--- src/rtl/decode_issue.sv ---
// Decode/issue stage: decodes a two-slot bundle, tracks in-flight load
// destinations, issues slots to execute and interlocks fetch on hazards.
module decode_issue #(
    parameter logic [5:0]  NOP_OP     = 6'b000000,
    parameter logic [5:0]  LOAD_MASK  = 6'b111000,
    parameter logic [5:0]  LOAD_MATCH = 6'b010000,
    parameter logic [5:0]  NOWB_MASK  = 6'b111000,
    parameter logic [5:0]  NOWB_MATCH = 6'b011000,
    parameter int unsigned LOAD_LAT   = 2
) (
    input  logic        clk,
    input  logic        rst,
    input  logic [31:0] pc_in,
    input  logic [63:0] inst_in,
    input  logic        branch_flag,
    output logic        interlock,
    output logic [31:0] pc_out,
    output logic [31:0] inst0_out,
    output logic [31:0] inst1_out,
    output logic        valid0_out,
    output logic        valid1_out
);

    localparam logic [31:0] NOP_INST = {NOP_OP, 26'b0};
    localparam logic [1:0]  LAT      = 2'(LOAD_LAT);

    typedef enum logic {
        ST_FULL   = 1'b0,
        ST_SECOND = 1'b1
    } state_t;

    state_t      r_state;
    state_t      w_state_next;
    logic [1:0]  r_busy_cnt [32];
    logic [31:0] w_busy;
    logic [31:0] w_set;
    logic [31:0] w_slot0;
    logic [31:0] w_slot1;
    logic        w_empty0;
    logic        w_empty1;
    logic        w_haz0;
    logic        w_haz1;
    logic        w_dep;
    logic        w_issue0;
    logic        w_issue1;

    function automatic logic f_empty(input logic [31:0] inst);
        return inst[31:26] == NOP_OP;
    endfunction

    function automatic logic f_is_load(input logic [31:0] inst);
        return !f_empty(inst) && ((inst[31:26] & LOAD_MASK) == LOAD_MATCH);
    endfunction

    function automatic logic f_writes_rd(input logic [31:0] inst);
        return !f_empty(inst) && ((inst[31:26] & NOWB_MASK) != NOWB_MATCH)
            && (inst[25:21] != 5'd0);
    endfunction

    function automatic logic f_hazard(input logic [31:0] inst, input logic [31:0] busy);
        logic rs1_busy;
        logic rs2_busy;
        rs1_busy = (inst[20:16] != 5'd0) && busy[inst[20:16]];
        rs2_busy = (inst[15:11] != 5'd0) && busy[inst[15:11]];
        return !f_empty(inst) && (rs1_busy || rs2_busy);
    endfunction

    assign w_slot0  = inst_in[63:32];
    assign w_slot1  = inst_in[31:0];
    assign w_empty0 = f_empty(w_slot0);
    assign w_empty1 = f_empty(w_slot1);

    // Busy flags from the scoreboard and per-slot hazard / dependency decode
    always_comb begin
        w_busy = 32'd0;
        for (int i = 0; i < 32; i++) begin
            w_busy[i] = (r_busy_cnt[i] != 2'd0);
        end
        w_haz0 = f_hazard(w_slot0, w_busy);
        w_haz1 = f_hazard(w_slot1, w_busy);
        // Slot1 must wait for slot0 on RAW or WAW against slot0's destination
        w_dep  = f_writes_rd(w_slot0) && !w_empty1
              && ((w_slot1[20:16] == w_slot0[25:21])
               || (w_slot1[15:11] == w_slot0[25:21])
               || (f_writes_rd(w_slot1) && (w_slot1[25:21] == w_slot0[25:21])));
    end

    // FSM state register
    always_ff @(posedge clk) begin
        if (rst) begin
            r_state <= ST_FULL;
        end else begin
            r_state <= w_state_next;
        end
    end

    // FSM next-state logic
    always_comb begin
        w_state_next = r_state;
        if (rst || branch_flag) begin
            w_state_next = ST_FULL;
        end else begin
            case (r_state)
                ST_FULL: begin
                    if (w_haz0) begin
                        w_state_next = ST_FULL;
                    end else if (w_empty0 && w_empty1) begin
                        w_state_next = ST_FULL;
                    end else if (w_dep || w_haz1) begin
                        w_state_next = ST_SECOND;
                    end else begin
                        w_state_next = ST_FULL;
                    end
                end
                ST_SECOND: begin
                    if (w_haz1) begin
                        w_state_next = ST_SECOND;
                    end else begin
                        w_state_next = ST_FULL;
                    end
                end
                default: w_state_next = ST_FULL;
            endcase
        end
    end

    // FSM outputs: issue decisions and the fetch interlock
    always_comb begin
        w_issue0  = 1'b0;
        w_issue1  = 1'b0;
        interlock = 1'b0;
        if (rst || branch_flag) begin
            interlock = 1'b0;
        end else begin
            case (r_state)
                ST_FULL: begin
                    if (w_haz0) begin
                        interlock = 1'b1;
                    end else if (w_empty0 && w_empty1) begin
                        interlock = 1'b0;
                    end else if (w_dep || w_haz1) begin
                        w_issue0  = 1'b1;
                        interlock = 1'b1;
                    end else begin
                        w_issue0  = 1'b1;
                        w_issue1  = 1'b1;
                    end
                end
                ST_SECOND: begin
                    if (w_haz1) begin
                        interlock = 1'b1;
                    end else begin
                        w_issue1 = 1'b1;
                    end
                end
                default: interlock = 1'b0;
            endcase
        end
    end

    // Scoreboard set requests from loads issued this cycle (r0 is never tracked)
    always_comb begin
        w_set = 32'd0;
        if (w_issue0 && f_is_load(w_slot0) && (w_slot0[25:21] != 5'd0)) begin
            w_set[w_slot0[25:21]] = 1'b1;
        end else begin
            w_set = w_set;
        end
        if (w_issue1 && f_is_load(w_slot1) && (w_slot1[25:21] != 5'd0)) begin
            w_set[w_slot1[25:21]] = 1'b1;
        end else begin
            w_set = w_set;
        end
    end

    // Scoreboard counters: a new load wins over the per-cycle decrement
    always_ff @(posedge clk) begin
        for (int i = 0; i < 32; i++) begin
            if (rst) begin
                r_busy_cnt[i] <= 2'd0;
            end else if (w_set[i]) begin
                r_busy_cnt[i] <= LAT;
            end else if (r_busy_cnt[i] != 2'd0) begin
                r_busy_cnt[i] <= r_busy_cnt[i] - 2'd1;
            end else begin
                r_busy_cnt[i] <= 2'd0;
            end
        end
    end

    // Issue registers toward execute; a bubble keeps the last PC
    always_ff @(posedge clk) begin
        if (rst) begin
            pc_out     <= 32'd0;
            inst0_out  <= NOP_INST;
            inst1_out  <= NOP_INST;
            valid0_out <= 1'b0;
            valid1_out <= 1'b0;
        end else if (branch_flag) begin
            pc_out     <= 32'd0;
            inst0_out  <= NOP_INST;
            inst1_out  <= NOP_INST;
            valid0_out <= 1'b0;
            valid1_out <= 1'b0;
        end else if (w_issue0 || w_issue1) begin
            pc_out     <= pc_in;
            inst0_out  <= w_issue0 ? w_slot0 : NOP_INST;
            inst1_out  <= w_issue1 ? w_slot1 : NOP_INST;
            valid0_out <= w_issue0 && !w_empty0;
            valid1_out <= w_issue1 && !w_empty1;
        end else begin
            pc_out     <= pc_out;
            inst0_out  <= NOP_INST;
            inst1_out  <= NOP_INST;
            valid0_out <= 1'b0;
            valid1_out <= 1'b0;
        end
    end

endmodule

--- config.mk ---
export PLATFORM = asap7
export DESIGN_NAME = decode_issue
export DESIGN_NICKNAME = d
export VERILOG_FILES = /design/src/rtl/decode_issue.sv
export SDC_FILE = /design/constraint.sdc
export NUM_CORES = 1
export LEC_CHECK = 0
export BUFFER_PORTS_ARGS = -buffer_cell BUFx2_ASAP7_75t_R
export CELL_PAD_IN_SITES_DETAIL_PLACEMENT = 1
export CELL_PAD_IN_SITES_GLOBAL_PLACEMENT = 1
export CORE_UTILIZATION = 39
export CORNER = TC
export DETAILED_ROUTE_END_ITERATION = 6
export PLACE_DENSITY = 0.88
export SKIP_LAST_GASP = 1
export SYNTH_ARGS = -nofsm -noshare
export SYNTH_HDL_FRONTEND = slang
export SYNTH_SLANG_ARGS = --single-unit
--- constraint.sdc ---
# times in ps, capacitances in fF
create_clock -name clk -period 386 [get_ports clk]
set_input_delay 77.2 -clock clk [delete_from_list [all_inputs] [get_ports clk]]
set_output_delay 77.2 -clock clk [all_outputs]
set_load 1 [all_outputs]
# ---- Word-level counts from Yosys, hierarchy flattened
# Memory sizes are Yosys's and may differ from the RTL's.
# Index checks and enable logic that the tools add are counted.
dict set report classes {
  n_eq_ne 7
  bitwise 101
  n_addsub 32
  n_reduce_logical 78
  mux 482
  magnitude_cmp 8
}
# op n
set op_table {}
lappend op_table {{1-bit two-way mux} 375}
lappend op_table {{2-bit two-way mux} 96}
lappend op_table {{1-bit OR} 96}
lappend op_table {{32-bit two-way mux} 2}
lappend op_table {{2-bit nonzero test} 32}
lappend op_table {{2-bit by 1-bit subtractor with 2-bit output, second input constant} 32}
lappend op_table {{5-bit by 6-bit < comparator with 1-bit output, second input constant} 6}
lappend op_table {{32-bit OR} 1}
lappend op_table {{5-bit nonzero test} 6}
lappend op_table {{1-bit logical AND} 24}
lappend op_table {{1-bit binary-select mux with 5-bit select} 4}
lappend op_table {{5-bit equality test} 3}
lappend op_table {{6-bit zero test} 2}
lappend op_table {{1-bit demux with 5-bit select} 2}
lappend op_table {{5-bit by 1-bit >= comparator with 1-bit output, second input constant} 2}
lappend op_table {{4-bit OR reduction} 2}
lappend op_table {{1-bit logical OR} 7}
lappend op_table {{3-bit by 2-bit equality test with 1-bit output, second input constant} 2}
lappend op_table {{3-bit by 2-bit inequality test with 1-bit output, second input constant} 2}
lappend op_table {{1-bit case mux with 2 select lines} 3}
lappend op_table {{1-bit NOT} 4}
lappend op_table {{2-bit OR reduction} 2}
lappend op_table {{3-bit OR reduction} 1}
lappend op_table {{1-bit zero test} 2}
dict set report totals {
  mem_count 1
  inputBits 99
  ramBits 64
  reg_bits 99
  out_inout_bits 99
  wordCells 715
}
# name depth width rd rd_ports_with_merged_regs wr line
set mem_list {}
lappend mem_list {r_busy_cnt 32 2 32 0 32 34} ;# logic [1:0] r_busy_cnt [32];

# ---- Logic depth before layout (Yosys ltp)
# Gate-level depths: netlist of the first run.
dict set report logic_depth {
  word_depth 22
  ltp_mapped 13
  ltp_nobuf 9
}

# ---- Worst setup path after synthesis of the first run
# OpenSTA, ideal clock, no wires.
dict set report synth_path {
  path_type {input to register}
  from {in inst_in[11]}
  to {mem r_busy_cnt[27][1], in the netlist r_busy_cnt[1][23]}
  t_required_ps 365.5
  n_path_buf 2
  setup_ps 20.5
  path_stages 11
  arrival_ps 413.1
  setup_slack_ps -47.6
  cell_sequence {BUFx3 > BUFx6f > AND3x1 > AOI211x1 > OR3x1 > AO33x2 > AO221x1 > OA21x2 > OR5x1 > NAND2x1 > AO221x1}
}
# item line
set synth_rtl {}
lappend synth_rtl {{start: declaration} 14} ;# input logic [63:0] inst_in,
lappend synth_rtl {{end: declaration} 34}

==> impl_metrics.json, run 1 <==
{
  "cp-end-kind": "output pin",
  "clockBufferDepth": 2,
  "synth_top_cell_by_area": "DFFHQNx1",
  "synthFlopType": "DFFHQNx1",
  "drt-wirelength-per-cell_um": 3.08,
  "fmax_mhz": 1940,
  "critPathKind": "reg -> out",
  "cp_common_cell": "OA21x2",
  "drive_above_1_share": 0.540,
  "period_needed_ps": 516,
  "utilization": 0.541,
  "synthArstFlopShare": 0,
  "numCtsBuffers": 17,
  "cp-startpoint": "r_busy_cnt[1][11]$_SDFF_PP0_",
  "max-cap-violations": 0,
  "dr.pass1.iters": 6,
  "layout_setup_ws_ps": -130,
  "regToRegSetupSlack_ps": -65,
  "die_area_sq_um": 402,
  "status": "complete, but fails checks",
  "synth_common_cells": "163 x DFFHQNx1, 144 x INVx1, 97 x AND2x2, 83 x NAND2x1, 81 x OA211x2",
  "ys_ff_latch": 163,
  "clock-root-buffer": "BUFx4",
  "grt.overflow.total": 0,
  "reg2regPathDepth": 13,
  "critical_path.slowest_cell": "DFFHQNx1",
  "core_area_sq_um": 320,
  "rsz0062_at_grt": "yes",
  "place_congestion": 0.627,
  "synth_cells": 1028,
  "tightest_slew_ps": 117,
  "violations": "negative setup slack",
  "max_stage_delay_ps": 79,
  "setup.worst_path.end": "interlock",
  "die_y_um": 20.1,
  "synth_area_leaders": "DFFHQNx1 37%, OA211x2 7.4%, AND2x2 6.7%, NAND2x1 5.7%, AND3x1 5.0%",
  "clk_latency_ps": 91,
  "cp-start-kind": "flip-flop",
  "io_pins": 198,
  "synth.avg_cell_area_sq_um": 0.124,
  "dp_cells": 1459,
  "synth_cell_types": 37,
  "timing.final.crit_share": 1.34,
  "setup_violations": 161,
  "start_util": 0.397,
  "reg2reg_to": "pc_out[18]$_SDFFE_PP0P_",
  "nNetsFinal": 1487,
  "hold_viol": 0,
  "slew_headroom": 0.634,
  "dp_worst_setup_slack_ps": -84.0,
  "power_uw": 1210,
  "cts_tree": "built",
  "crit_fanout": 4,
  "port_buffers": 197,
  "worst-endpoint-arrival_ps": 439,
  "ys_warn_count": 1,
  "setup-tns-final_ps": -6868,
  "dpl.hpwl_um": 2910,
  "yosysMostFrequentCell": "DFFHQNx1",
  "viasPerCell": 7.88,
  "grt_usage": 0.130,
  "via_count": 12100,
  "grt_pass1_vias": 11200,
  "slew_violations": 0,
  "hp-class": "in -> reg",
  "rows": 66,
  "clock_sinks": 163,
  "synth_top_area_share": 0.374,
  "hold_buffers": 0,
  "drc_errors": 0,
  "worst_r2r_startpoint": "r_busy_cnt[1][11]$_SDFF_PP0_",
  "drt_iter0_drc": 213,
  "syn_nets": 1127,
  "leakagePower_uw": 0.191,
  "crit_path_cell_trace": "NAND3x1 -> OA211x2 -> OR3x1 -> AO33x2 -> AO221x1 -> OA21x2 -> BUFx6f -> OA21x2 -> OA21x2 -> BUFx3",
  "skew_ps": 8.00,
  "required_ps": 309,
  "wirelength_um": 4720,
  "grt_max_degree": 58,
  "synth-seq-area-share": 0.374,
  "stdcell_count": 1533,
  "grt_pass1_wl_um": 6470,
  "ctsHtreeMaxLevel": 4,
  "clkSlewWorstSetupHoldPaths_ps": 21,
  "powerDensity_mw_per_mm2": 7000,
  "syn_to_final_growth_pct": 36.5,
  "vdd_drop_max_mv": 3.42,
  "antenna_left": 0,
  "synth_area_sq_um": 127,
  "n_antenna_cell": 0,
  "fp.dieW_um": 20.1
}
routing by layer:
layer / up-vias / routed length (um) / GRT usage
M1: 4234 / - / -
M2: 6535 / 1490 / 0.259
M3: 1072 / 2420 / 0.280
M4: 244 / 528 / 0.0365
M5: 0 / 281 / 0.0540
M6: 0 / 0 / 0
M7: - / 0 / 0
how the worst min path moves through the flow:
| stage | to | slack (ps) | from | cells after the start |
|---|---|---|---|---|
| floorplan | r_busy_cnt[0][0]$_SDFF_PP0_ | 59 | r_busy_cnt[0][0]$_SDFF_PP0_ | 1 |
| global placement | r_busy_cnt[0][9]$_SDFF_PP0_ | 68 | r_busy_cnt[0][8]$_SDFF_PP0_ | 2 |
| detailed placement | r_busy_cnt[1][5]$_SDFF_PP0_ | 70 | r_busy_cnt[1][4]$_SDFF_PP0_ | 2 |
| CTS | inst0_out[9]$_SDFF_PP0_ | 3 | inst_in[41] | 2 |
| global route | inst0_out[9]$_SDFF_PP0_ | 0.4 | inst_in[41] | 2 |
| finish | inst0_out[0]$_SDFF_PP0_ | 5 | inst_in[32] | 2 |
critical path: cells and delay by family (launching register included):
| family | cells | cell delay, ps |
|---|---|---|
| buffers and inverters | 2 | 38 |
| AO/OA/AOI/OAI | 6 | 186 |
| AND/OR/NAND/NOR | 2 | 43 |
| flip-flops | 1 | 79 |
power breakdown:
| group | internal, uW | switching [uW] |
|---|---|---|
| combinational | 129 | 118 |
| clock | 216 | 223 |
| sequential | 520 | 7.32 |
logic make-up after synthesis:
logic type | Yosys count | synth area share
AOI/OAI and AO/OA | 253 | 0.241
xor gates and xnor gates | 15 | 0.0189
buffers and inverters | 215 | 0.0940
and+or+nand+nor | 382 | 0.272
DFF | 163 | 0.374
per-stage QoR:
| step | cell area [sq um] | hold slack [ps] |
|---|---|---|
| final | 173 | 5.23 |
| after global routing | 173 | 0.398 |
| after CTS | 169 | 3.44 |
| after detailed placement | 157 | 70.4 |
| after global placement | 157 | 68.2 |
| after floorplan | 131 | 58.9 |
area by class of cell:
type                    count  area [sq um]
fillers                  2197           147
flip-flops and latches    163          47.6
multi-input cells         653          72.4
well taps                 132          3.85
clock inverters            11          1.57
repair buffers            404          37.6
inverters                 149          6.63
clock buffers              21          3.79
cell usage in the layout, fill, tap and decap left out, types with 13 or more instances in the layout:
master,n
OR3x1,44
OA21x2,52
XNOR2x2,15
NAND2x1,55
OA211x2,81
DFFHQNx1,160
INVx1,143
AOI21x1,13
BUFx10,16
BUFx2,197
AOI211x1,17
AND2x2,52
AND3x1,73
AND2x4,46
OAI21x1,24
NOR2x1,41
OA33x2,13
BUFx3,149
NAND2x2,29
BUFx12f,15
BUFx6f,43
AO21x1,21
state kept, by name (all words and copies together) (netlist names):
name	flops
inst1_out	32
pc_out	32
inst0_out	32
valid0_out	1
valid1_out	1
r_busy_cnt	64
r_state	1
timing repair:
action,4_1_cts,5_1_grt
setup endpoints to repair,161,161
pin swaps,19,19
cloned,18,6
setup buffers,12,11
resized for setup,74,68
Note: power is estimated with default switching activity, not from simulation.
==> run 2: changes to the inputs <==
--- a/constraint.sdc
+++ b/constraint.sdc
@@ -4,2 +4,2 @@
 set_output_delay 77.2 -clock clk [all_outputs]
-set_load 1 [all_outputs]
+set_load 2 [all_outputs]
==> impl_metrics.json, run 2 (synthesis results as in run 1) <==
{
  "leakagePower_uw": 0.196,
  "rsz0062_at_grt": "yes",
  "drt_iter0_drc": 304,
  "cp-end-kind": "output pin",
  "wirelength_um": 4870,
  "clk_latency_ps": 88,
  "core_area_sq_um": 320,
  "clock_sinks": 163,
  "crit_path_cell_trace": "AND3x1 -> AOI211x1 -> OR3x1 -> AO33x2 -> AO221x1 -> OA21x2 -> OR2x2 -> OA21x2 -> BUFx6f",
  "powerDensity_mw_per_mm2": 7470,
  "place_congestion": 0.619,
  "slew_headroom": 0.506,
  "port_buffers": 197,
  "rows": 66,
  "cp_common_cell": "OA21x2",
  "vdd_drop_max_mv": 3.66,
  "final_cell_mix": "196 x BUFx2, 159 x BUFx3, 157 x DFFHQNx1, 143 x INVx1, 81 x OA211x2",
  "max_stage_delay_ps": 72,
  "setup_violations": 161,
  "grt_max_degree": 44,
  "die_area_sq_um": 402,
  "final_common_cell": "BUFx2",
  "clkSlewWorstSetupHoldPaths_ps": 18,
  "max-cap-violations": 0,
  "cp-start-kind": "flip-flop",
  "tightest_slew_ps": 158,
  "drive_above_1_share": 0.543,
  "worst-endpoint-arrival_ps": 427,
  "dr.pass1.iters": 5,
  "required_ps": 309,
  "drc_errors": 0,
  "grt_pass1_vias": 11300,
  "clockBufferDepth": 2,
  "n_antenna_cell": 0,
  "ctsHtreeMaxLevel": 4,
  "grt_pass1_wl_um": 6780,
  "period_needed_ps": 504,
  "critPathKind": "reg -> out",
  "largest_reg_flops": 64,
  "layout_setup_ws_ps": -118,
  "viasPerCell": 7.90,
  "violations": "negative setup slack",
  "slew_violations": 0,
  "fmax_mhz": 1980,
  "dp_worst_setup_slack_ps": -89.9,
  "hold_viol": 0,
  "fp.dieW_um": 20.1,
  "start_util": 0.397,
  "critical_path.slowest_cell": "DFFHQNx2",
  "antenna_left": 0,
  "status": "complete, but fails checks",
  "setup-tns-final_ps": -7844,
  "syn_to_final_growth_pct": 38.3,
  "io_pins": 198,
  "timing.final.crit_share": 1.31,
  "grt.overflow.total": 0,
  "drt-wirelength-per-cell_um": 3.17,
  "top_register": "r_busy_cnt",
  "grt_usage": 0.137,
  "cts_tree": "built",
  "die_y_um": 20.1,
  "numCtsBuffers": 17,
  "nNetsFinal": 1494,
  "via_count": 12100,
  "fillers": 2170,
  "dpl.hpwl_um": 2920,
  "skew_ps": 6.91,
  "clock-root-buffer": "BUFx4",
  "crit_fanout": 5,
  "hp-class": "in -> reg",
  "hold_buffers": 0
}
==> run 2: cell count changes in the layout (fill, tap and decap cells not counted), sizes merged <==
| cell | previous run | this run |
|---|---|---|
| CKINVDC | 2 | 1 |
| INV | 158 | 154 |
| BUF | 425 | 435 |
==> run 2: timing repair <==
action	4_1_cts	5_1_grt
pin swaps	22	24
setup buffers	17	16
endpoints found under the setup margin	159	161
resized for setup	112	24
cloned	24	0
==> run 2: per-stage QoR <==
step	utilization	hold WS (ps)	power [uW]	cell area, sq um	cells
after floorplan	-	58.9	687	131	1028
after detailed placement	0.492	69.7	753	158	1459
after CTS	0.543	5.51	1290	174	1530
after global routing	0.548	0.404	1330	176	1538
after global placement	0.492	68.4	749	158	1459
final	0.548	7.46	1310	176	1538
==> run 2: per-layer routing <==
metal  global-route usage  up-vias  routed length, um
M1                      -     4246                  -
M2                  0.272     6506               1530
M3                  0.296     1118               2520
M4                 0.0397      266                564
M5                 0.0553        9                255
M6                      0        2                  3
M7                      0        -                  1
==> run 2: cell type report <==
cell class                      count  area, sq um  share of cell area
Clock buffer                       24         5.55              0.0316
Clock inverter                      6        0.773             0.00440
Tap cell                          132         3.85              0.0219
Inverter                          149         6.63              0.0378
Timing Repair Buffer              411         39.0               0.222
Multi-Input combinational cell    653         72.3               0.411
Sequential cell                   163         47.6               0.271
==> run 2: path summary, 6_finish.rpt <==
check | from | endpoint | slack [ps] | cells past startpoint
setup / recovery | r_busy_cnt[1][30]$_SDFF_PP0_ | interlock | -118 | 9
hold / removal | inst_in[4] | inst1_out[4]$_SDFF_PP0_ | 7 | 2
setup reg to reg | r_busy_cnt[1][30]$_SDFF_PP0_ | r_busy_cnt[0][15]$_SDFF_PP0_ | -83 | 13
hold reg to reg | r_busy_cnt[0][16]$_SDFF_PP0_ | r_busy_cnt[0][17]$_SDFF_PP0_ | 70 | 2
==> run 2: power breakdown <==
| part | internal [uW] | switching, uW |
|---|---|---|
| registers | 521 | 7.54 |
| clock network | 313 | 215 |
| logic | 132 | 124 |
| total | 966 | 346 |
==> run 2: worst max-delay path: cells and delay by family (launching register included) <==
family | cells | cell delay [ps]
buf+inv | 1 | 19
flops | 1 | 72
compound gates | 5 | 145
simple gates | 3 | 99
